This run uses the ASAP7 PDK with modified .lib files. The gates' delay, capacitance and power values were changed, so the results differ from those of the original ASAP7. The other PDK files (.lef, .gds, wire RC) are unchanged.

### src/rtl/line_window_feeder_if.sv
// ============================================================================
// line_window_feeder_if : pixel-in / window-column-out bus for line_window_feeder
// Revision : 1.0
// ============================================================================
`default_nettype none

interface line_window_feeder_if #(
  parameter int DATA_W = 1
);
  logic              s_valid;
  logic              s_ready;
  logic [DATA_W-1:0] s_data;
  logic              s_sof;
  logic              m_valid;
  logic              m_ready;
  logic [DATA_W-1:0] m_top;
  logic [DATA_W-1:0] m_mid;
  logic [DATA_W-1:0] m_bot;
  logic [5:0]        m_x;
  logic [5:0]        m_y;
  logic              m_eof;

  modport slave (
    input  s_valid, s_data, s_sof, m_ready,
    output s_ready, m_valid, m_top, m_mid, m_bot, m_x, m_y, m_eof
  );

  modport master (
    output s_valid, s_data, s_sof, m_ready,
    input  s_ready, m_valid, m_top, m_mid, m_bot, m_x, m_y, m_eof
  );
endinterface

`default_nettype wire

### src/rtl/line_window_feeder.sv
// ============================================================================
// line_window_feeder : turns a raster pixel stream into 3-tall window columns
// Revision : 1.0
// ============================================================================
`default_nettype none

module line_window_feeder #(
  parameter int IMG_W  = 8,
  parameter int IMG_H  = 8,
  parameter int DATA_W = 1
) (
  input  wire                  clk,
  input  wire                  rst_n,
  line_window_feeder_if.slave  bus
);

  localparam int         AW     = (IMG_W > 1) ? $clog2(IMG_W) : 1;
  localparam logic [5:0] X_LAST = 6'(IMG_W - 1);
  localparam logic [5:0] Y_LAST = 6'(IMG_H - 1);

  typedef enum logic [1:0] {
    ST_IDLE   = 2'd0,
    ST_PRIME  = 2'd1,
    ST_STREAM = 2'd2
  } state_t;

  state_t            state_q, state_d;
  logic [5:0]        x_q, x_d;
  logic [5:0]        y_q, y_d;
  logic              sel_q, sel_d;
  logic              m_valid_q, m_valid_d;
  logic              m_eof_q, m_eof_d;
  logic [DATA_W-1:0] m_top_q, m_top_d;
  logic [DATA_W-1:0] m_mid_q, m_mid_d;
  logic [DATA_W-1:0] m_bot_q, m_bot_d;
  logic [5:0]        m_x_q, m_x_d;
  logic [5:0]        m_y_q, m_y_d;

  // sel_q=0: buf0 holds line y-1, buf1 holds line y-2 (and is overwritten)
  logic [DATA_W-1:0] buf0_q [IMG_W];
  logic [DATA_W-1:0] buf1_q [IMG_W];

  logic              w_s_ready;
  logic              w_accept;
  logic              w_last_x;
  logic              w_wr_en;
  logic [AW-1:0]     w_idx;
  logic [AW-1:0]     w_wr_idx;
  logic [DATA_W-1:0] w_newer;
  logic [DATA_W-1:0] w_older;

  assign w_s_ready = !m_valid_q || bus.m_ready;
  assign w_accept  = bus.s_valid && w_s_ready;
  assign w_last_x  = (x_q == X_LAST);
  assign w_idx     = x_q[AW-1:0];
  assign w_wr_idx  = bus.s_sof ? '0 : w_idx;
  assign w_wr_en   = w_accept && (bus.s_sof || (state_q != ST_IDLE));
  assign w_newer   = sel_q ? buf1_q[w_idx] : buf0_q[w_idx];
  assign w_older   = sel_q ? buf0_q[w_idx] : buf1_q[w_idx];

  always_ff @(posedge clk) begin
    if (w_wr_en) begin
      if (sel_q) buf0_q[w_wr_idx] <= bus.s_data;
      else       buf1_q[w_wr_idx] <= bus.s_data;
    end
  end

  always_comb begin
    state_d   = state_q;
    x_d       = x_q;
    y_d       = y_q;
    sel_d     = sel_q;
    m_valid_d = m_valid_q && !bus.m_ready;
    m_eof_d   = m_eof_q;
    m_top_d   = m_top_q;
    m_mid_d   = m_mid_q;
    m_bot_d   = m_bot_q;
    m_x_d     = m_x_q;
    m_y_d     = m_y_q;

    if (w_accept) begin
      if (bus.s_sof) begin
        state_d = ST_PRIME;
        x_d     = 6'd1;
        y_d     = 6'd0;
      end else if (state_q != ST_IDLE) begin
        if (w_last_x) begin
          x_d   = 6'd0;
          y_d   = y_q + 6'd1;
          sel_d = ~sel_q;
        end else begin
          x_d = x_q + 6'd1;
        end

        case (state_q)
          ST_PRIME: begin
            if (w_last_x && (y_q == 6'd1)) state_d = ST_STREAM;
          end
          ST_STREAM: begin
            m_valid_d = 1'b1;
            m_top_d   = w_older;
            m_mid_d   = w_newer;
            m_bot_d   = bus.s_data;
            m_x_d     = x_q;
            m_y_d     = y_q;
            m_eof_d   = w_last_x && (y_q == Y_LAST);
            if (w_last_x && (y_q == Y_LAST)) begin
              state_d = ST_IDLE;
              y_d     = 6'd0;
            end
          end
          default: state_d = ST_IDLE;
        endcase
      end
    end
  end

  always_ff @(posedge clk or negedge rst_n) begin
    if (!rst_n) begin
      state_q   <= ST_IDLE;
      x_q       <= 6'd0;
      y_q       <= 6'd0;
      sel_q     <= 1'b0;
      m_valid_q <= 1'b0;
      m_eof_q   <= 1'b0;
      m_top_q   <= '0;
      m_mid_q   <= '0;
      m_bot_q   <= '0;
      m_x_q     <= 6'd0;
      m_y_q     <= 6'd0;
    end else begin
      state_q   <= state_d;
      x_q       <= x_d;
      y_q       <= y_d;
      sel_q     <= sel_d;
      m_valid_q <= m_valid_d;
      m_eof_q   <= m_eof_d;
      m_top_q   <= m_top_d;
      m_mid_q   <= m_mid_d;
      m_bot_q   <= m_bot_d;
      m_x_q     <= m_x_d;
      m_y_q     <= m_y_d;
    end
  end

  assign bus.s_ready = w_s_ready;
  assign bus.m_valid = m_valid_q;
  assign bus.m_eof   = m_eof_q;
  assign bus.m_top   = m_top_q;
  assign bus.m_mid   = m_mid_q;
  assign bus.m_bot   = m_bot_q;
  assign bus.m_x     = m_x_q;
  assign bus.m_y     = m_y_q;

endmodule

`default_nettype wire

### src/flat_wrapper.sv
// flat-port wrapper written by rule: the top's interface ports become plain ports
module line_window_feeder_flat 
#(
  parameter int IMG_W  = 8,
  parameter int IMG_H  = 8,
  parameter int DATA_W = 1
)
  (clk, rst_n, bus_s_valid, bus_s_data, bus_s_sof, bus_m_ready, bus_s_ready, bus_m_valid, bus_m_top, bus_m_mid, bus_m_bot, bus_m_x, bus_m_y, bus_m_eof);
  line_window_feeder_if #(.DATA_W(DATA_W)) bus_i ();
  input  wire clk;
  input  wire rst_n;
  input wire logic [$bits(bus_i.s_valid)-1:0] bus_s_valid;
  input wire logic [$bits(bus_i.s_data)-1:0] bus_s_data;
  input wire logic [$bits(bus_i.s_sof)-1:0] bus_s_sof;
  input wire logic [$bits(bus_i.m_ready)-1:0] bus_m_ready;
  output wire logic [$bits(bus_i.s_ready)-1:0] bus_s_ready;
  output wire logic [$bits(bus_i.m_valid)-1:0] bus_m_valid;
  output wire logic [$bits(bus_i.m_top)-1:0] bus_m_top;
  output wire logic [$bits(bus_i.m_mid)-1:0] bus_m_mid;
  output wire logic [$bits(bus_i.m_bot)-1:0] bus_m_bot;
  output wire logic [$bits(bus_i.m_x)-1:0] bus_m_x;
  output wire logic [$bits(bus_i.m_y)-1:0] bus_m_y;
  output wire logic [$bits(bus_i.m_eof)-1:0] bus_m_eof;
  assign bus_i.s_valid = bus_s_valid;
  assign bus_i.s_data = bus_s_data;
  assign bus_i.s_sof = bus_s_sof;
  assign bus_i.m_ready = bus_m_ready;
  assign bus_s_ready = bus_i.s_ready;
  assign bus_m_valid = bus_i.m_valid;
  assign bus_m_top = bus_i.m_top;
  assign bus_m_mid = bus_i.m_mid;
  assign bus_m_bot = bus_i.m_bot;
  assign bus_m_x = bus_i.m_x;
  assign bus_m_y = bus_i.m_y;
  assign bus_m_eof = bus_i.m_eof;
  line_window_feeder #(.IMG_W(IMG_W), .IMG_H(IMG_H), .DATA_W(DATA_W)) u_core (.clk(clk), .rst_n(rst_n), .bus(bus_i));
endmodule
### config.mk
export PLATFORM = asap7
export DESIGN_NAME = line_window_feeder_flat
export DESIGN_NICKNAME = d
export VERILOG_FILES = /design/src/rtl/line_window_feeder_if.sv /design/src/rtl/line_window_feeder.sv /design/src/flat_wrapper.sv
export SDC_FILE = /design/constraint.sdc
export NUM_CORES = 1
export LEC_CHECK = 0
export BC_NLDM_LIB_FILES = /design/modified/asap7sc7p5t_AO_RVT_FF_nldm_211120.lib /design/modified/asap7sc7p5t_INVBUF_RVT_FF_nldm_220122.lib /design/modified/asap7sc7p5t_OA_RVT_FF_nldm_211120.lib /design/modified/asap7sc7p5t_SIMPLE_RVT_FF_nldm_211120.lib /design/modified/asap7sc7p5t_SEQ_RVT_FF_nldm_220123.lib
export BUFFER_PORTS_ARGS = -buffer_cell BUFx4_ASAP7_75t_R
export CAP_MARGIN = 20
export CELL_PAD_IN_SITES_DETAIL_PLACEMENT = 1
export CELL_PAD_IN_SITES_GLOBAL_PLACEMENT = 1
export CORE_MARGIN = 0.75
export CORE_UTILIZATION = 30
export CORNER = BC
export DETAILED_ROUTE_END_ITERATION = 8
export PLACE_DENSITY = 0.62
export SYNTH_ARGS = -nofsm -noshare
export SYNTH_HDL_FRONTEND = slang
export SYNTH_SLANG_ARGS = --single-unit
### constraint.sdc
# times in ps, capacitances in fF
create_clock -name clk -period 244 [get_ports clk]
set_clock_uncertainty 10 [all_clocks]
set_input_delay 0 -clock clk [delete_from_list [all_inputs] [get_ports clk]]
set_output_delay 0 -clock clk [all_outputs]
set_load 2 [all_outputs]
### asap7_excerpts/config.mk
# Excerpt of asap7/config.mk
# A value set with ?= is a default, which the design's own settings replace.
export DONT_USE_CELLS          = *x1p*_ASAP7* *xp*_ASAP7*
export DONT_USE_CELLS          += SDF* ICG*
export MIN_ROUTING_LAYER       ?= M2
export MIN_CLK_ROUTING_LAYER   ?= M4
export MAX_ROUTING_LAYER       ?= M7
### asap7_excerpts/tech.lef
# Excerpt of asap7/lef/asap7_tech_1x_201209.lef
LAYER M1
  TYPE ROUTING ;
  DIRECTION VERTICAL ;
  PITCH 0.036 ;
  WIDTH 0.018 ;
END M1
LAYER M2
  TYPE ROUTING ;
  DIRECTION HORIZONTAL ;
  WIDTH 0.018 ;
  PITCH 0.045 0.036 ;
END M2
LAYER M3
  TYPE ROUTING ;
  DIRECTION VERTICAL ;
  PITCH 0.036 ;
  WIDTH 0.018 ;
END M3
LAYER M4
  TYPE ROUTING ;
  DIRECTION HORIZONTAL ;
  PITCH 0.048 ;
  WIDTH 0.024 ;
END M4
LAYER M5
  TYPE ROUTING ;
  DIRECTION VERTICAL ;
  PITCH 0.048 ;
  WIDTH 0.024 ;
END M5
LAYER M6
  TYPE ROUTING ;
  DIRECTION HORIZONTAL ;
  PITCH 0.064 ;
  WIDTH 0.032 ;
END M6
LAYER M7
  TYPE ROUTING ;
  DIRECTION VERTICAL ;
  PITCH 0.064 ;
  WIDTH 0.032 ;
  TYPE ROUTING ;
  DIRECTION VERTICAL ;
END M7
# Excerpt of asap7/lef/asap7sc7p5t_28_R_1x_220121a.lef
SITE asap7sc7p5t
  CLASS CORE ;
  SIZE 0.054 BY 0.270 ;
END asap7sc7p5t
### asap7_excerpts/setRC.tcl
# Excerpt of asap7/setRC.tcl
# Resistance in kohm and capacitance in fF, per um of wire. Final timing uses extracted values instead.
set_layer_rc -layer M2 -resistance 4.62311E-02 -capacitance 1.84542E-01
set_layer_rc -layer M3 -resistance 3.63251E-02 -capacitance 1.53955E-01
set_layer_rc -layer M4 -resistance 2.03083E-02 -capacitance 1.89434E-01
set_layer_rc -layer M5 -resistance 1.93005E-02 -capacitance 1.71593E-01
set_layer_rc -layer M6 -resistance 1.18619E-02 -capacitance 1.76146E-01
set_layer_rc -layer M7 -resistance 1.25311E-02 -capacitance 1.47030E-01
set_wire_rc -signal -resistance 3.23151E-02 -capacitance 1.73323E-01
set_wire_rc -clock -resistance 5.13971E-02 -capacitance 1.44549E-01
### asap7_excerpts/modified/cells.lib
/* modified .lib (not the original values) */
/* Excerpt of the modified library that the flow read. It holds, for a selection of cell families,
   the type with the most total area after synthesis of the first run. It also covers part of the
   worst setup path after synthesis of the first run. Some of that path's arcs have their delay
   table, with only the index points near the path's slews and loads. The other tables are samples,
   cut to their first index points. All files have the units and conditions of the first. Everything
   else is left out. */
/* /design/modified/asap7sc7p5t_AO_RVT_FF_nldm_211120.lib (modified) */
library (asap7sc7p5t_AO_RVT_FF_nldm_211120) {
  delay_model : table_lookup;
  capacitive_load_unit (1,ff);
  leakage_power_unit : "1pW";
  time_unit : "1ps";
  voltage_unit : "1V";
  nom_voltage : 0.77;
  lu_table_template (delay_template_7x7_x1) {
    variable_1 : input_net_transition;
    variable_2 : total_output_net_capacitance;
  }
  cell (AO21x1_ASAP7_75t_R) {
    area : 0.08748;
    leakage_power () {
      value : 104.159;
    }
    pin (Y) {
      direction : output;
      function : "(A1 * A2) + (B)";
      max_capacitance : 46.08;
      timing () {
        related_pin : "A1";
        timing_sense : positive_unate;
        timing_type : combinational;
        cell_rise (delay_template_7x7_x1) {
          index_1 ("5, 10");
          index_2 ("0.72, 1.44");
          values ( \
            "9.22912, 10.9317", \
            "9.88627, 11.5916" \
          );
        }
      }
    }
    pin (A1) {
      direction : input;
      capacitance : 0.706809;
      rise_capacitance : 0.706809;
      fall_capacitance : 0.697221;
    }
    pin (A2) {
      direction : input;
      capacitance : 0.722957;
      rise_capacitance : 0.722957;
      fall_capacitance : 0.722761;
    }
    pin (B) {
      direction : input;
      capacitance : 0.723288;
      rise_capacitance : 0.714573;
      fall_capacitance : 0.723288;
    }
  }
}
/* /design/modified/asap7sc7p5t_INVBUF_RVT_FF_nldm_220122.lib (modified) */
library (asap7sc7p5t_INVBUF_RVT_FF_nldm_211120) {
  lu_table_template (delay_template_7x7_x1) {
    variable_1 : input_net_transition;
    variable_2 : total_output_net_capacitance;
  }
  cell (BUFx2_ASAP7_75t_R) {
    area : 0.0729;
    leakage_power () {
      value : 136.556;
    }
    pin (Y) {
      direction : output;
      function : "A";
      max_capacitance : 92.16;
    }
    pin (A) {
      direction : input;
      capacitance : 0.55396;
      rise_capacitance : 0.55396;
      fall_capacitance : 0.553638;
    }
  }
  cell (BUFx3_ASAP7_75t_R) {
    area : 0.08748;
    pin (Y) {
      direction : output;
      function : "A";
      max_capacitance : 92.16;
      timing () {
        related_pin : "A";
        timing_sense : positive_unate;
        timing_type : combinational;
        cell_rise (delay_template_7x7_x1) {
          index_1 ("5, 10, 20, 40");
          index_2 ("2.88, 5.76, 11.52, 23.04");
          values ( \
            "11.6782, 14.2283, 18.9052, 27.9539", \
            "13.0043, 15.5447, 20.2149, 29.2648", \
            "15.3956, 17.9471, 22.5795, 31.6324", \
            "18.5931, 21.1732, 25.8869, 34.8997" \
          );
        }
      }
    }
    pin (A) {
      direction : input;
      capacitance : 0.665772;
      rise_capacitance : 0.665631;
      fall_capacitance : 0.665772;
    }
  }
  cell (INVx1_ASAP7_75t_R) {
    area : 0.04374;
    leakage_power () {
      value : 83.4975;
    }
    pin (Y) {
      direction : output;
      function : "!A";
      max_capacitance : 46.08;
      timing () {
        related_pin : "A";
        timing_sense : negative_unate;
        timing_type : combinational;
        cell_rise (delay_template_7x7_x1) {
          index_1 ("5, 10, 20");
          index_2 ("0.72, 1.44");
          values ( \
            "2.98587, 4.12121", \
            "3.83558, 5.088", \
            "5.03808, 6.70167" \
          );
        }
      }
    }
    pin (A) {
      direction : input;
      capacitance : 0.861482;
      rise_capacitance : 0.861434;
      fall_capacitance : 0.861482;
    }
  }
}
/* /design/modified/asap7sc7p5t_OA_RVT_FF_nldm_211120.lib (modified) */
library (asap7sc7p5t_OA_RVT_FF_nldm_211120) {
  lu_table_template (delay_template_7x7_x1) {
    variable_1 : input_net_transition;
    variable_2 : total_output_net_capacitance;
  }
  power_lut_template (power_template_7x7_x1) {
    variable_1 : input_transition_time;
    variable_2 : total_output_net_capacitance;
  }
  cell (OA21x2_ASAP7_75t_R) {
    area : 0.10206;
    leakage_power () {
      value : 147.991;
    }
    pin (Y) {
      direction : output;
      function : "(A1 * B) + (A2 * B)";
      max_capacitance : 92.16;
      timing () {
        related_pin : "A1";
        timing_sense : positive_unate;
        timing_type : combinational;
        cell_rise (delay_template_7x7_x1) {
          index_1 ("10, 20, 40");
          index_2 ("1.44, 2.88");
          values ( \
            "12.941, 14.8563", \
            "15.0612, 16.9568", \
            "18.1688, 20.1119" \
          );
        }
      }
      timing () {
        related_pin : "A2";
        timing_sense : positive_unate;
        timing_type : combinational;
        cell_rise (delay_template_7x7_x1) {
          index_1 ("10, 20, 40, 80");
          index_2 ("1.44, 2.88");
          values ( \
            "12.4444, 14.3487", \
            "14.4891, 16.3884", \
            "17.2865, 19.2353", \
            "20.9917, 22.9728" \
          );
        }
      }
      internal_power () {
        related_pin : "B";
        when : "(!A1 * A2)";
        rise_power (power_template_7x7_x1) {
          index_1 ("5, 10, 20");
          index_2 ("1.44, 2.88");
          values ( \
            "0.156981, 0.164246", \
            "0.152715, 0.159498", \
            "0.149277, 0.15413" \
          );
        }
      }
    }
    pin (A1) {
      direction : input;
      capacitance : 0.735845;
      rise_capacitance : 0.726043;
      fall_capacitance : 0.735845;
    }
    pin (A2) {
      direction : input;
      capacitance : 0.771703;
      rise_capacitance : 0.771703;
      fall_capacitance : 0.771621;
    }
    pin (B) {
      direction : input;
      capacitance : 0.757222;
      rise_capacitance : 0.757222;
      fall_capacitance : 0.74881;
    }
  }
}
/* /design/modified/asap7sc7p5t_SIMPLE_RVT_FF_nldm_211120.lib (modified) */
library (asap7sc7p5t_SIMPLE_RVT_FF_nldm_250407) {
  lu_table_template (delay_template_7x7) {
    variable_1 : input_net_transition;
    variable_2 : total_output_net_capacitance;
  }
  power_lut_template (power_template_7x7) {
    variable_1 : input_transition_time;
    variable_2 : total_output_net_capacitance;
  }
  cell (AND2x2_ASAP7_75t_R) {
    area : 0.08748;
    cell_leakage_power : 191.004;
    leakage_power () {
      value : 191.004;
    }
    pin (Y) {
      direction : output;
      function : "(A * B)";
      max_capacitance : 92.16;
    }
    pin (A) {
      direction : input;
      capacitance : 0.576838;
      rise_capacitance : 0.576838;
      fall_capacitance : 0.565321;
    }
    pin (B) {
      direction : input;
      capacitance : 0.588551;
      rise_capacitance : 0.587662;
      fall_capacitance : 0.588551;
    }
  }
  cell (AND4x1_ASAP7_75t_R) {
    area : 0.10206;
    pin (Y) {
      direction : output;
      function : "(A * B * C * D)";
      max_capacitance : 46.08;
      timing () {
        related_pin : "D";
        timing_sense : positive_unate;
        timing_type : combinational;
        cell_rise (delay_template_7x7) {
          index_1 ("5, 10, 20");
          index_2 ("0.72, 1.44, 2.88");
          values ( \
            "18.525, 21.0079, 25.1721", \
            "19.0383, 21.5189, 25.6779", \
            "19.9328, 22.4131, 26.5688" \
          );
        }
      }
    }
    pin (A) {
      direction : input;
      capacitance : 0.670742;
      rise_capacitance : 0.669516;
      fall_capacitance : 0.670742;
    }
    pin (B) {
      direction : input;
      capacitance : 0.626136;
      rise_capacitance : 0.626136;
      fall_capacitance : 0.615382;
    }
    pin (C) {
      direction : input;
      capacitance : 0.624353;
      rise_capacitance : 0.624353;
      fall_capacitance : 0.612645;
    }
    pin (D) {
      direction : input;
      capacitance : 0.642657;
      rise_capacitance : 0.642657;
      fall_capacitance : 0.630205;
    }
  }
  cell (NAND2x1_ASAP7_75t_R) {
    area : 0.08748;
    cell_leakage_power : 134.362;
    leakage_power () {
      value : 134.362;
    }
    pin (Y) {
      direction : output;
      function : "(!A) + (!B)";
      max_capacitance : 46.08;
      timing () {
        related_pin : "A";
        timing_sense : negative_unate;
        timing_type : combinational;
        cell_rise (delay_template_7x7) {
          index_1 ("5, 10, 20");
          index_2 ("0.72, 1.44");
          values ( \
            "4.26522, 5.36646", \
            "5.16669, 6.27451", \
            "6.76187, 8.08" \
          );
        }
      }
      internal_power () {
        related_pin : "B";
        rise_power (power_template_7x7) {
          index_1 ("5, 10, 20");
          index_2 ("0.72, 1.44");
          values ( \
            "0.271942, 0.29732", \
            "0.248027, 0.270045", \
            "0.239572, 0.252744" \
          );
        }
      }
    }
    pin (A) {
      direction : input;
      capacitance : 1.38109;
      rise_capacitance : 1.38109;
      fall_capacitance : 1.338;
    }
    pin (B) {
      direction : input;
      capacitance : 1.3831;
      rise_capacitance : 1.38104;
      fall_capacitance : 1.3831;
    }
  }
  cell (NOR2x1_ASAP7_75t_R) {
    area : 0.08748;
    cell_leakage_power : 77.9839;
    leakage_power () {
      value : 77.9839;
    }
    pin (Y) {
      direction : output;
      function : "(!A * !B)";
      max_capacitance : 46.08;
      timing () {
        related_pin : "A";
        timing_sense : negative_unate;
        timing_type : combinational;
        cell_rise (delay_template_7x7) {
          index_1 ("5, 10, 20");
          index_2 ("0.72, 1.44");
          values ( \
            "3.84408, 4.91434", \
            "4.53456, 5.63898", \
            "5.42412, 6.74089" \
          );
        }
      }
    }
    pin (A) {
      direction : input;
      capacitance : 1.19838;
      rise_capacitance : 1.15803;
      fall_capacitance : 1.19838;
    }
    pin (B) {
      direction : input;
      capacitance : 1.21461;
      rise_capacitance : 1.21461;
      fall_capacitance : 1.21245;
    }
  }
  cell (OR3x1_ASAP7_75t_R) {
    area : 0.08748;
    cell_leakage_power : 136.149;
    leakage_power () {
      value : 136.149;
    }
    pin (Y) {
      direction : output;
      function : "(A) + (B) + (C)";
      max_capacitance : 46.08;
      timing () {
        related_pin : "A";
        timing_sense : positive_unate;
        timing_type : combinational;
        cell_rise (delay_template_7x7) {
          index_1 ("5, 10, 20");
          index_2 ("0.72, 1.44");
          values ( \
            "8.78727, 10.6182", \
            "10.0251, 11.8584", \
            "11.716, 13.5756" \
          );
        }
      }
    }
    pin (A) {
      direction : input;
      capacitance : 0.823656;
      rise_capacitance : 0.823656;
      fall_capacitance : 0.822108;
    }
    pin (B) {
      direction : input;
      capacitance : 0.772616;
      rise_capacitance : 0.75784;
      fall_capacitance : 0.772616;
    }
    pin (C) {
      direction : input;
      capacitance : 0.814298;
      rise_capacitance : 0.797785;
      fall_capacitance : 0.814298;
    }
  }
  cell (TIEHIx1_ASAP7_75t_R) {
    area : 0.04374;
    cell_leakage_power : 1.78158;
    leakage_power () {
      value : 1.78158;
    }
    pin (H) {
      direction : output;
      function : "1";
    }
  }
  cell (XNOR2x2_ASAP7_75t_R) {
    area : 0.16038;
    cell_leakage_power : 351.952;
    leakage_power () {
      value : 351.952;
    }
    pin (Y) {
      direction : output;
      function : "(A * B) + (!A * !B)";
      max_capacitance : 92.16;
      timing () {
        related_pin : "A";
        timing_sense : non_unate;
        timing_type : combinational;
        cell_rise (delay_template_7x7) {
          index_1 ("5, 10");
          index_2 ("1.44, 2.88, 5.76");
          values ( \
            "11.8191, 13.1115, 15.4319", \
            "12.4777, 13.7732, 16.0912" \
          );
        }
      }
    }
    pin (A) {
      direction : input;
      capacitance : 1.32033;
      rise_capacitance : 1.31251;
      fall_capacitance : 1.32033;
    }
    pin (B) {
      direction : input;
      capacitance : 1.23749;
      rise_capacitance : 1.23749;
      fall_capacitance : 1.12022;
    }
  }
}
/* /design/modified/asap7sc7p5t_SEQ_RVT_FF_nldm_220123.lib (modified) */
library (asap7sc7p5t_SEQ_RVT_FF_nldm_220123) {
  lu_table_template (delay_template_7x7) {
    variable_1 : input_net_transition;
    variable_2 : total_output_net_capacitance;
  }
  power_lut_template (passive_power_template_7x1) {
    variable_1 : input_transition_time;
  }
  cell (DFFASRHQNx1_ASAP7_75t_R) {
    area : 0.37908;
    leakage_power () {
      value : 276.473;
    }
    pin (QN) {
      direction : output;
      function : "IQN";
      max_capacitance : 46.08;
      timing () {
        related_pin : "CLK";
        timing_sense : non_unate;
        timing_type : rising_edge;
        cell_rise (delay_template_7x7) {
          index_1 ("5, 10, 20");
          index_2 ("2.88, 5.76, 11.52");
          values ( \
            "33.3399, 40.308, 52.1614", \
            "34.44, 41.4068, 53.2868", \
            "36.3896, 43.3585, 55.234" \
          );
        }
      }
    }
    pin (CLK) {
      direction : input;
      capacitance : 0.52831;
      rise_capacitance : 0.52831;
      fall_capacitance : 0.528106;
      internal_power () {
        when : "(!D * !RESETN * !SETN * !QN)";
        rise_power (passive_power_template_7x1) {
          index_1 ("5, 10");
          values ( \
            "0.190665, 0.187906" \
          );
        }
      }
    }
    pin (D) {
      direction : input;
      capacitance : 0.6546;
      rise_capacitance : 0.6546;
      fall_capacitance : 0.651537;
    }
    pin (RESETN) {
      direction : input;
      capacitance : 0.843054;
      rise_capacitance : 0.843054;
      fall_capacitance : 0.840318;
    }
    pin (SETN) {
      direction : input;
      capacitance : 1.22268;
      rise_capacitance : 1.22022;
      fall_capacitance : 1.22268;
    }
    ff (IQN,IQNN) {
      clear : "!SETN";
      clocked_on : "CLK";
      next_state : "!D";
      preset : "!RESETN";
    }
  }
}
# results with the modified .lib
### Use of the excerpt's cells after synthesis of the first run

Instances and area
* DFFASRHQNx1: count 32, total area 12.131 sq um
* NAND2x1: count 41, total area 3.587 sq um
* OA21x2: count 24, total area 2.449 sq um
* INVx1: count 31, total area 1.356 sq um
* AND2x2: count 15, total area 1.312 sq um
* OR3x1: count 15, total area 1.312 sq um
* AO21x1: count 14, total area 1.225 sq um
* AND4x1: count 8, total area 0.816 sq um
* BUFx2: count 9, total area 0.656 sq um
* NOR2x1: count 7, total area 0.612 sq um
* BUFx3: count 6, total area 0.525 sq um
* XNOR2x2: count 3, total area 0.481 sq um
* TIEHIx1: count 1, total area 0.044 sq um
* other types (26): count 73, total area 11.708 sq um
* total: count 279, total area 38.214 sq um

### Cell delays on the worst setup path before layout of the first run

No wires, ideal clock.

* kind: register to register
* launch clock arrival: 0.0 ps

Arcs
* DFFASRHQNx1: timing arc CLK -> QN, edges rise -> rise, input slew 0.0 ps, fanout 4, output load 3.77 fF, arc delay 34.4 ps, arrival at the output 34.4 ps
* OA21x2: timing arc A1 -> Y, edges rise -> rise, input slew 23.4 ps, fanout 1, output load 0.67 fF, arc delay 14.6 ps, arrival at the output 49.0 ps
* BUFx3: timing arc A -> Y, edges rise -> rise, input slew 5.1 ps, fanout 8, output load 7.73 fF, arc delay 15.9 ps, arrival at the output 64.8 ps
* AND4x1: timing arc D -> Y, edges rise -> rise, input slew 16.3 ps, fanout 3, output load 2.11 fF, arc delay 24.0 ps, arrival at the output 88.8 ps
* BUFx3: timing arc A -> Y, edges rise -> rise, input slew 16.1 ps, fanout 10, output load 10.78 fF, arc delay 21.1 ps, arrival at the output 109.9 ps
* BUFx3: timing arc A -> Y, edges rise -> rise, input slew 21.6 ps, fanout 10, output load 12.59 fF, arc delay 23.7 ps, arrival at the output 133.6 ps
* OA21x2: timing arc A2 -> Y, edges rise -> rise, input slew 24.9 ps, fanout 1, output load 0.65 fF, arc delay 14.1 ps, arrival at the output 147.7 ps

* arrival: 147.7 ps
* required time: 223.5 ps
* setup slack: 75.9 ps

# results with the modified .lib
==> reports/metrics.yaml, run 1 <==
floorplanning:
  die_area_sq_um: 163.5
  start_util: 0.3073
  num_rows: 41
  fp.dieW_um: 12.79
  core_area_sq_um: 124.3
  die_height_um: 12.79
  io_pins: 24
sta:
  finalHoldViolCount: 0
  post-route-period-util: 0.7625
  rsz0062_at_grt: "false"
  max-slew-margin-rel: 0.6792
  clock.fmax_mhz: 5375
  tightest_slew_ps: 102.6
  finalMaxSlewViolations: 0
  fin_crit_ps: 186.0
  setup_viol: 0
  final.setup.tns_ps: 0
route:
  wirelength_um: 750
  detailroute.via_count: 2590
  drc: 0
  vias_per_cell: 6.080
  drt-pass1-iter-count: 3
  wl_m3_um: 336
  dr_wl_m4_um: 45
  m2Wirelength_um: 355
  drtAntennaViolNets: 0
  drt_iter0_drc: 53
  routedWlPerCell_um: 1.761
worst_setup_path:
  critPathMaxFanout: 10
  start_kind: "register"
  slowest_delay_ps: 48
  critical_path_class: "reg -> reg"
  crit_end: "u_core.buf0_q[3]"
  slowest_stage: "DFFASRHQNx1"
  crit_arrival_ps: 213
  r2r_slack_ps: 58
  required_ps: 271
  critical_path.most_common_cell: "OR3x1"
  crit_start: "u_core.state_q[0]"
  endpoint_kind: "register"
  rr_startpoint: "u_core.state_q[0]"
  timing.rr.end: "u_core.buf0_q[3]"
  reg2reg_depth: 5
  crit_path_cell_trace: "AND2x4 > OR3x1 > OR3x2 > OR3x1 > AO21x2"
hold_path:
  hp-class: "in -> async"
yosys:
  synth-main-ff-cell: "DFFASRHQNx1"
  synth_cell_types: 39
  ys_seq_area_frac: 0.4395
  ys_ff_latch: 48
  syn_avg_cell_area_sq_um: 0.1370
  synthCells: 279
  synth_area_sq_um: 38.21
  yosysWarnings: 1
  synthArstFlopShare: 0.6667
clocking:
  htreeDepth: 2
  clockRootBuffer: "BUFx4"
  cts_sinks: 48
  post_cts_resized: 0
  clock_latency_ps: 39
  tritoncts: "done"
  cts_buffers: 5
  clk_pin_slew_worst_paths_ps: 22
  cts_buffer_depth: 2
global_route:
  grt_first_pass_wirelength_mm: 1.238
  first_global_vias: 2468
  grt_max_degree: 33
  grt_usage: 0.05820
  grt-ovfl-total: 0
power:
  peakVddDrop_mv: 7.018
  finalPower_uw: 961.9
  p_leak_uw: 0.04120
  powerDensity_nw_per_um2: 21040
layout:
  drive_above_1_share: 0.3314
  num_antenna_cells: 0
  syn_to_final_growth_pct: 19.61
  final_net_count: 349
  fin_cells: 426
placement:
  routabilityCongestion: 0.5339
  dp.cells: 401
  io_buffers: 23
  dp_hpwl_um: 532
run_status:
  status: "finished, final reports clean"
run:
  maxCapViolCount: 0
[worst min-delay path by stage]
stage	start	end	slack, ps
global placement	rst_n	u_core.y_q[1]	5
detailed placement	rst_n	u_core.y_q[5]	6
floorplan	rst_n	u_core.bus.m_bot	-22
CTS	bus_s_data	u_core.bus.m_bot	0.9
global route	bus_s_data	u_core.bus.m_bot	2
finish	rst_n	u_core.bus.m_y[2]	1
[power by group]
group / switching, uW / internal (uW) / total [uW]
logic: 240 / 188 / 427
registers: 88.9 / 231 / 320
clock network: 107 / 108 / 215
total: 435 / 527 / 962
[layout make-up]
| cell class | count | area (sq um) |
|---|---|---|
| fill | 746 | 78.63 |
| multi-input combinational | 180 | 18.31 |
| sequential | 48 | 16.80 |
| timing repair buffer | 45 | 4.024 |
| tap | 82 | 2.391 |
| tie | 32 | 1.400 |
| clock buffer | 7 | 1.385 |
| inverter | 31 | 1.356 |
| clock inverter | 1 | 0.04374 |
[metrics by stage]
step                cell area, sq um  setup WS, ps    util  hold WS [ps]
finish                         45.71         57.96  0.3676         1.498
global route                   45.71         55.45  0.3676         2.259
CTS                            45.71         60.53  0.3676        0.8867
detailed placement             43.04         60.75  0.3462         5.625
global placement               43.04         63.85  0.3462         4.910
floorplan                      39.57         75.85       -        -22.17
[critical path: cells and delay by family, from the launching register on]
family	cells	cell delay, ps
AOI/OAI and AO/OA	1	13
DFF	1	48
and+or+nand+nor	4	112
[per-layer routing]
metal | GRT usage | part of all wire | vias up
M1 | - | - | 1022
M2 | 0.1516 | 0.47 | 1459
M3 | 0.1056 | 0.45 | 97
M4 | 0.01441 | 0.060 | 12
M5 | 0.01454 | 0.017 | 0
M6 | 0 | 0 | 0
M7 | 0 | 0 | -
[synthesized netlist by cell type, types with 4 or more instances]
cell type    instances  share of area
OAI21x1              8          0.024
DFFHQNx1            16           0.12
OA21x2              24          0.064
AND4x1               8          0.021
OR3x1               15          0.034
AND2x2              15          0.034
BUFx3                6          0.014
AO21x1              14          0.032
AND3x1               9          0.021
NOR2x1               7          0.016
DFFASRHQNx1         32           0.32
OR4x1                4          0.011
NAND2x1             41          0.094
BUFx2                9          0.017
INVx1               31          0.035
[kinds of logic (layout without fill, tap and decap cells)]
| kind of cell | count (synthesis) | in the layout | share of synthesized area |
|---|---|---|---|
| DFF | 48 | 48 | 0.4395 |
| AOI/OAI and AO/OA | 60 | 60 | 0.1763 |
| buffers and inverters | 50 | 84 | 0.08012 |
| and+or+nand+nor | 114 | 114 | 0.2778 |
| xor gates and xnor gates | 6 | 6 | 0.02518 |
| other | 1 | 32 | 0.001145 |
[flip-flops by register name, summed over array words and instances, names as in the netlist]
signal / flops
u_core.bus.m_y: 6
u_core.state_q: 2
u_core.bus.m_x: 6
u_core.bus.m_valid: 1
u_core.y_q: 6
u_core.buf0_q: 8
u_core.buf1_q: 8
u_core.bus.m_eof: 1
u_core.bus.m_top: 1
u_core.bus.m_mid: 1
u_core.x_q: 6
u_core.sel_q: 1
u_core.bus.m_bot: 1
[placed cells by master (no fill, tap or decap), types with 2 or more instances in the layout]
| cell | instances |
|---|---|
| NAND2x1 | 41 |
| INVx1 | 32 |
| DFFASRHQNx1 | 32 |
| TIEHIx1 | 32 |
| BUFx4 | 28 |
| OA21x2 | 24 |
| BUFx2 | 17 |
| DFFHQNx1 | 16 |
| OR3x1 | 15 |
| AND2x2 | 15 |
| AO21x1 | 14 |
| AND3x1 | 9 |
| OAI21x1 | 8 |
| AND4x1 | 8 |
| NOR2x1 | 7 |
| BUFx3 | 5 |
| OR4x1 | 4 |
| OR2x2 | 3 |
| OA211x2 | 3 |
| AND5x1 | 3 |
| AOI21x1 | 3 |
| XNOR2x2 | 3 |
| XOR2x2 | 3 |
| OR3x4 | 2 |
| OA221x2 | 2 |
| OR3x2 | 2 |
| BUFx24 | 2 |
[timing repair]
item	CTS	global route
hold endpoints to repair	65	0
setup buffers	0	0
hold buffers	17	0
(Power assumes the default switching activity.)
==> run 2, diff against run 1 <==
PLACE_DENSITY = 0.64   (was 0.62)
clock period = 170 ps   (was 244 ps; I/O delays follow)
# results with the modified .lib
==> run 2 against run 1 <==
  * Worst hold slack got worse by 2.4 ps
  * Sequential share of layout area fell by 1.3 points
  * Total power is 38% higher
  * Global-route usage grew 0.21 points
  * Setup slack lost 52 ps
  * Sequential cell count did not move
  * Die area is the same
  * Critical endpoint is now u_core.x_q[5]
  * Critical path depth unchanged
  * The run now ends with hold timing unresolved
  * Core utilization rose by 1.3 points
==> reports/metrics.yaml, run 2 (synthesis gave the netlist of run 1 again) <==
sta:
  final.setup.tns_ps: 0
  setup_viol: 0
  rsz0062_at_grt: "false"
  max-slew-margin-rel: 0.6314
  post-route-period-util: 0.9636
  fin_crit_ps: 163.8
  tightest_slew_ps: 117.9
  finalMaxSlewViolations: 0
  hold_slack_ps: -0.9455
  finalHoldViolCount: 2
  clock.fmax_mhz: 6104
route:
  wirelength_um: 774
  detailroute.via_count: 2720
  vias_per_cell: 6.058
  routedWlPerCell_um: 1.724
  drtAntennaViolNets: 0
  drt-pass1-iter-count: 4
  drt_iter0_drc: 46
  drc: 0
layout:
  fin_cells: 449
  final_common_cell: "NAND2x1"
  fillers: 736
  final_cell_mix: "NAND2x1 (41), DFFASRHQNx1 (32), TIEHIx1 (32), INVx1 (31), BUFx4 (28)"
  final_net_count: 372
  num_antenna_cells: 0
  top_regs: "u_core.buf0_q (8), u_core.buf1_q (8)"
  syn_to_final_growth_pct: 23.96
  drive_above_1_share: 0.3760
power:
  peakVddDrop_mv: 7.709
  seqPwrFrac: 0.322
  comb_power_share: 0.528
  power.switching_uw: 628.2
  p_leak_uw: 0.04496
  p_clk_frac: 0.150
  powerDensity_nw_per_um2: 28050
  p_sw_frac: 0.4727
  internal-power_uw: 700.7
floorplanning:
  die_height_um: 12.79
  fp.dieW_um: 12.79
  core_area_sq_um: 124.3
  start_util: 0.3073
  die_area_sq_um: 163.5
  io_pins: 24
  num_rows: 41
clocking:
  htreeDepth: 2
  tritoncts: "done"
  cts_buffer_depth: 2
  cts_sinks: 48
  clock_latency_ps: 38
  clockRootBuffer: "BUFx4"
  cts_buffers: 5
  clk_pin_slew_worst_paths_ps: 19
  post_cts_resized: 0
worst_setup_path:
  slowest_stage: "DFFASRHQNx1"
  endpoint_kind: "register"
  r2r_slack_ps: 6
  required_ps: 188
  critical_path_class: "reg -> reg"
  slowest_delay_ps: 42
  timing.rr.end: "u_core.x_q[5]"
  start_kind: "register"
  reg2reg_depth: 5
  crit_arrival_ps: 182
  crit_path_cell_trace: "BUFx3 > OR3x1 > OR4x1 > XOR2x2 > AND2x2"
  critPathMaxFanout: 5
  rr_startpoint: "u_core.x_q[0]"
placement:
  io_buffers: 23
  dp_hpwl_um: 564.5
  dp.cells: 420
  routabilityCongestion: 0.5673
global_route:
  grt_max_degree: 33
  grt_first_pass_wirelength_mm: 1.265
  grt-ovfl-total: 0
  first_global_vias: 2595
  grt_usage: 0.06029
run_status:
  violations: "hold timing"
  status: "finished with violations"
hold_path:
  hp-class: "in -> async"
run:
  maxCapViolCount: 0
## run 2: changes by cell type in the layout (fill, tap and decap cells not counted), sizes merged
cell  before  now
BUF       52   75
## run 2: critical path: cells and delay by family (launching register included)
kind          cells  cell delay [ps]
xor+xnor          1               15
simple gates      3               69
buf+inv           1               16
flops             1               42
## run 2: cell type report
type,count,area [sq um],area share
clock buffers,7,0.6561,0.01385
well taps,82,2.391,0.05048
multi-input cells,180,18.31,0.3866
inverters,31,1.356,0.02862
tie cells,32,1.400,0.02955
clock inverters,1,0.05832,0.001231
flip-flops and latches,48,16.80,0.3546
repair buffers,68,6.401,0.1351
## run 2: power by group through the flow
stage	Combinational, uW	Sequential (uW)	Clock [uW]
floorplan	526	412	0
global placement	663	443	0
detailed placement	669	444	0
CTS	677	438	208
global route	735	435	218
finish	701	428	200
## run 2: worst max-delay path by stage
stage                  startpoint                end  slack, ps  depth (start not counted)
2_1_floorplan  u_core.bus.m_valid  u_core.bus.m_x[5]          2                          6
3_3_place_gp   u_core.bus.m_valid  u_core.bus.m_y[1]         13                          4
3_5_place_dp   u_core.bus.m_valid  u_core.bus.m_y[1]         13                          4
4_1_cts             u_core.x_q[0]      u_core.y_q[3]          2                          8
5_1_grt             u_core.x_q[0]      u_core.y_q[3]          2                          8
6_report            u_core.x_q[0]      u_core.x_q[5]          6                          5
## run 2: layer usage
| metal | vias to the layer above | share of wire | track usage | wire length [um] |
|---|---|---|---|---|
| M5 | 0 | 0.019 | 0.01786 | 15 |
| M7 | - | 0 | 0 | 0 |
| M2 | 1537 | 0.43 | 0.1471 | 335 |
| M3 | 98 | 0.48 | 0.1156 | 372 |
| M6 | 0 | 0 | 0 | 0 |
| M4 | 17 | 0.065 | 0.01514 | 50 |
| M1 | 1068 | - | - | - |
## run 2: metrics by stage
stage                     setup slack [ps]    util  area (sq um)  hold slack [ps]  total power [uW]
after global placement               12.76  0.3619         44.99            5.167              1106
after detailed placement             13.17  0.3619         44.99            5.303              1113
after CTS                            2.226  0.3770         46.87            2.206              1322
final                                6.186  0.3810         47.37          -0.9455              1329
after global routing                 2.415  0.3810         47.37            2.234              1389
after floorplan                      1.851       -         39.57           -22.17             938.4
## run 2: repair_timing
| action | in CTS | in global routing |
|---|---|---|
| hold buffers | 16 | 0 |
| setup buffers | 0 | 5 |
| endpoints found under the hold margin | 64 | 0 |
| setup endpoints to repair | 0 | 1 |
==> run 3, diff against run 2 <==
SETUP_SLACK_MARGIN = 40.0   (was unset)
# results with the modified .lib
==> run 3 against run 2 <==
  * The flow now finishes without violations
  * First-iteration DRC count rose by 35%
  * Sequential share of layout area fell by 4.1 points
  * Non-clock buffer count rose by 33
  * Clock power is 8% higher
  * Cell count rose by 7.3%
  * Routed wire length up 5.2%
  * Setup slack gained 14 ps
  * Global-route usage grew 0.23 points
  * Critical path depth did not move
  * Sequential power fell by 2%
==> reports/metrics.yaml, run 3 (synthesis gave the netlist of run 1 again) <==
run_status:
  status: "finished, final reports clean"
layout:
  final_cell_mix: "BUFx3 (43), DFFASRHQNx1 (32), TIEHIx1 (32), INVx1 (28), NAND2x1 (28)"
  final_net_count: 405
  syn_to_final_growth_pct: 40.18
  num_antenna_cells: 0
  fillers: 777
  top_regs: "u_core.buf0_q (8), u_core.buf1_q (8)"
  multi_input_comb_area_sq_um: 20.32
  final_common_cell: "BUFx3"
  seq_area_sq_um: 16.80
  drive_above_1_share: 0.4950
floorplanning:
  fp.dieW_um: 12.79
  die_area_sq_um: 163.5
  num_rows: 41
  io_pins: 24
  die_height_um: 12.79
  start_util: 0.3073
  core_area_sq_um: 124.3
power:
  p_clk_frac: 0.148
  seqPwrFrac: 0.288
  finalPower_uw: 1457
  p_leak_uw: 0.05788
  powerDensity_nw_per_um2: 27190
  comb_power_share: 0.564
  power.switching_uw: 682.5
  internal-power_uw: 774.1
  p_sw_frac: 0.4686
  peakVddDrop_mv: 10.51
worst_setup_path:
  required_ps: 197
  endpoint_kind: "register"
  crit_arrival_ps: 176
  critical_path_class: "reg -> reg"
  start_kind: "register"
  critPathMaxFanout: 6
clocking:
  cts_sinks: 48
  tritoncts: "done"
  clock_latency_ps: 39
  cts_buffer_depth: 2
  clk_pin_slew_worst_paths_ps: 18
  htreeDepth: 2
  cts_buffers: 5
  clockRootBuffer: "BUFx4"
sta:
  final.setup.tns_ps: 0
  finalMaxSlewViolations: 0
  finalHoldViolCount: 0
  max-slew-margin-rel: 0.6902
  post-route-period-util: 0.8786
  tightest_slew_ps: 99.13
  hold_slack_ps: 3.961
  setup_viol: 0
  fin_crit_ps: 149.4
  rsz0062_at_grt: "true"
  clock.fmax_mhz: 6695
global_route:
  grt_first_pass_wirelength_mm: 1.326
  first_global_vias: 2771
  grt-ovfl-total: 0
  grt_usage: 0.06263
  grt_max_degree: 33
route:
  wirelength_um: 814
  wl_m3_um: 407
  dr_wl_m4_um: 37
  vias_per_cell: 5.940
  detailroute.via_count: 2863
  drc: 0
  drt_iter0_drc: 62
  drt-pass1-iter-count: 4
  routedWlPerCell_um: 1.689
  drtAntennaViolNets: 0
  m2Wirelength_um: 358
hold_path:
  hp-class: "in -> async"
placement:
  dp_hpwl_um: 518.2
  io_buffers: 23
  routabilityCongestion: 0.5242
run:
  maxCapViolCount: 0
run 3: layout make-up:
type / instances / share of cell area
multi-input combinational: 180 / 0.3794
sequential: 48 / 0.3136
timing repair buffer: 101 / 0.1952
tap: 82 / 0.04464
inverter: 31 / 0.02613
tie: 32 / 0.02613
clock buffer: 7 / 0.01388
clock inverter: 1 / 0.001089
run 3: through the flow:
step	std cells	area (sq um)	worst slack [ps]	utilization
3_5_place_dp	415	45.34	9.286	0.3647
4_1_cts	475	52.04	19.90	0.4185
5_1_grt	482	53.57	18.29	0.4308
6_report	482	53.57	20.64	0.4308
2_1_floorplan	310	41.22	10.93	-
3_3_place_gp	415	45.34	10.58	0.3647
run 3: final timing paths:
check	start	slack, ps	depth (start not counted)	endpoint
max reg2reg	u_core.state_q[0]	21	5	u_core.buf0_q[3]
min	rst_n	4	4	u_core.bus.m_x[1]
max	u_core.state_q[0]	21	5	u_core.buf0_q[3]
min in group clk	bus_s_valid	5	6	u_core.x_q[1]
min reg2reg	u_core.buf1_q[2]	18	1	u_core.buf1_q[2]
max in group asynchronous	rst_n	124	4	u_core.bus.m_bot
run 3: per-layer routing:
metal | GRT usage | vias up | part of all wire
M6 | 0 | 0 | 0
M1 | - | 1133 | -
M3 | 0.1293 | 85 | 0.50
M5 | 0.01403 | 0 | 0.014
M4 | 0.01612 | 14 | 0.045
M2 | 0.1454 | 1631 | 0.44
M7 | 0 | - | 0
run 3: what timing repair did:
action	in CTS	in global routing
hold buffers	15	0
gates resized for setup	27	20
hold endpoints to repair	64	0
setup endpoints to repair	43	48
setup buffers	35	6
pin swaps	30	25
gates cloned	2	1
run 3: power groups by stage:
stage               Combinational, uW  Clock (uW)  Sequential (uW)
finish                            821         216              420
global route                      860         233              427
CTS                               804         220              421
detailed placement                679           0              444
global placement                  676           0              443
floorplan                         554           0              413
run 3: worst max-delay path, cell delays in order (launching register included):
cell,delay (ps)
DFFASRHQNx1,34
AND2x4,15
OR3x2,26
OR3x2,30
OR3x1,20
AO21x2,12
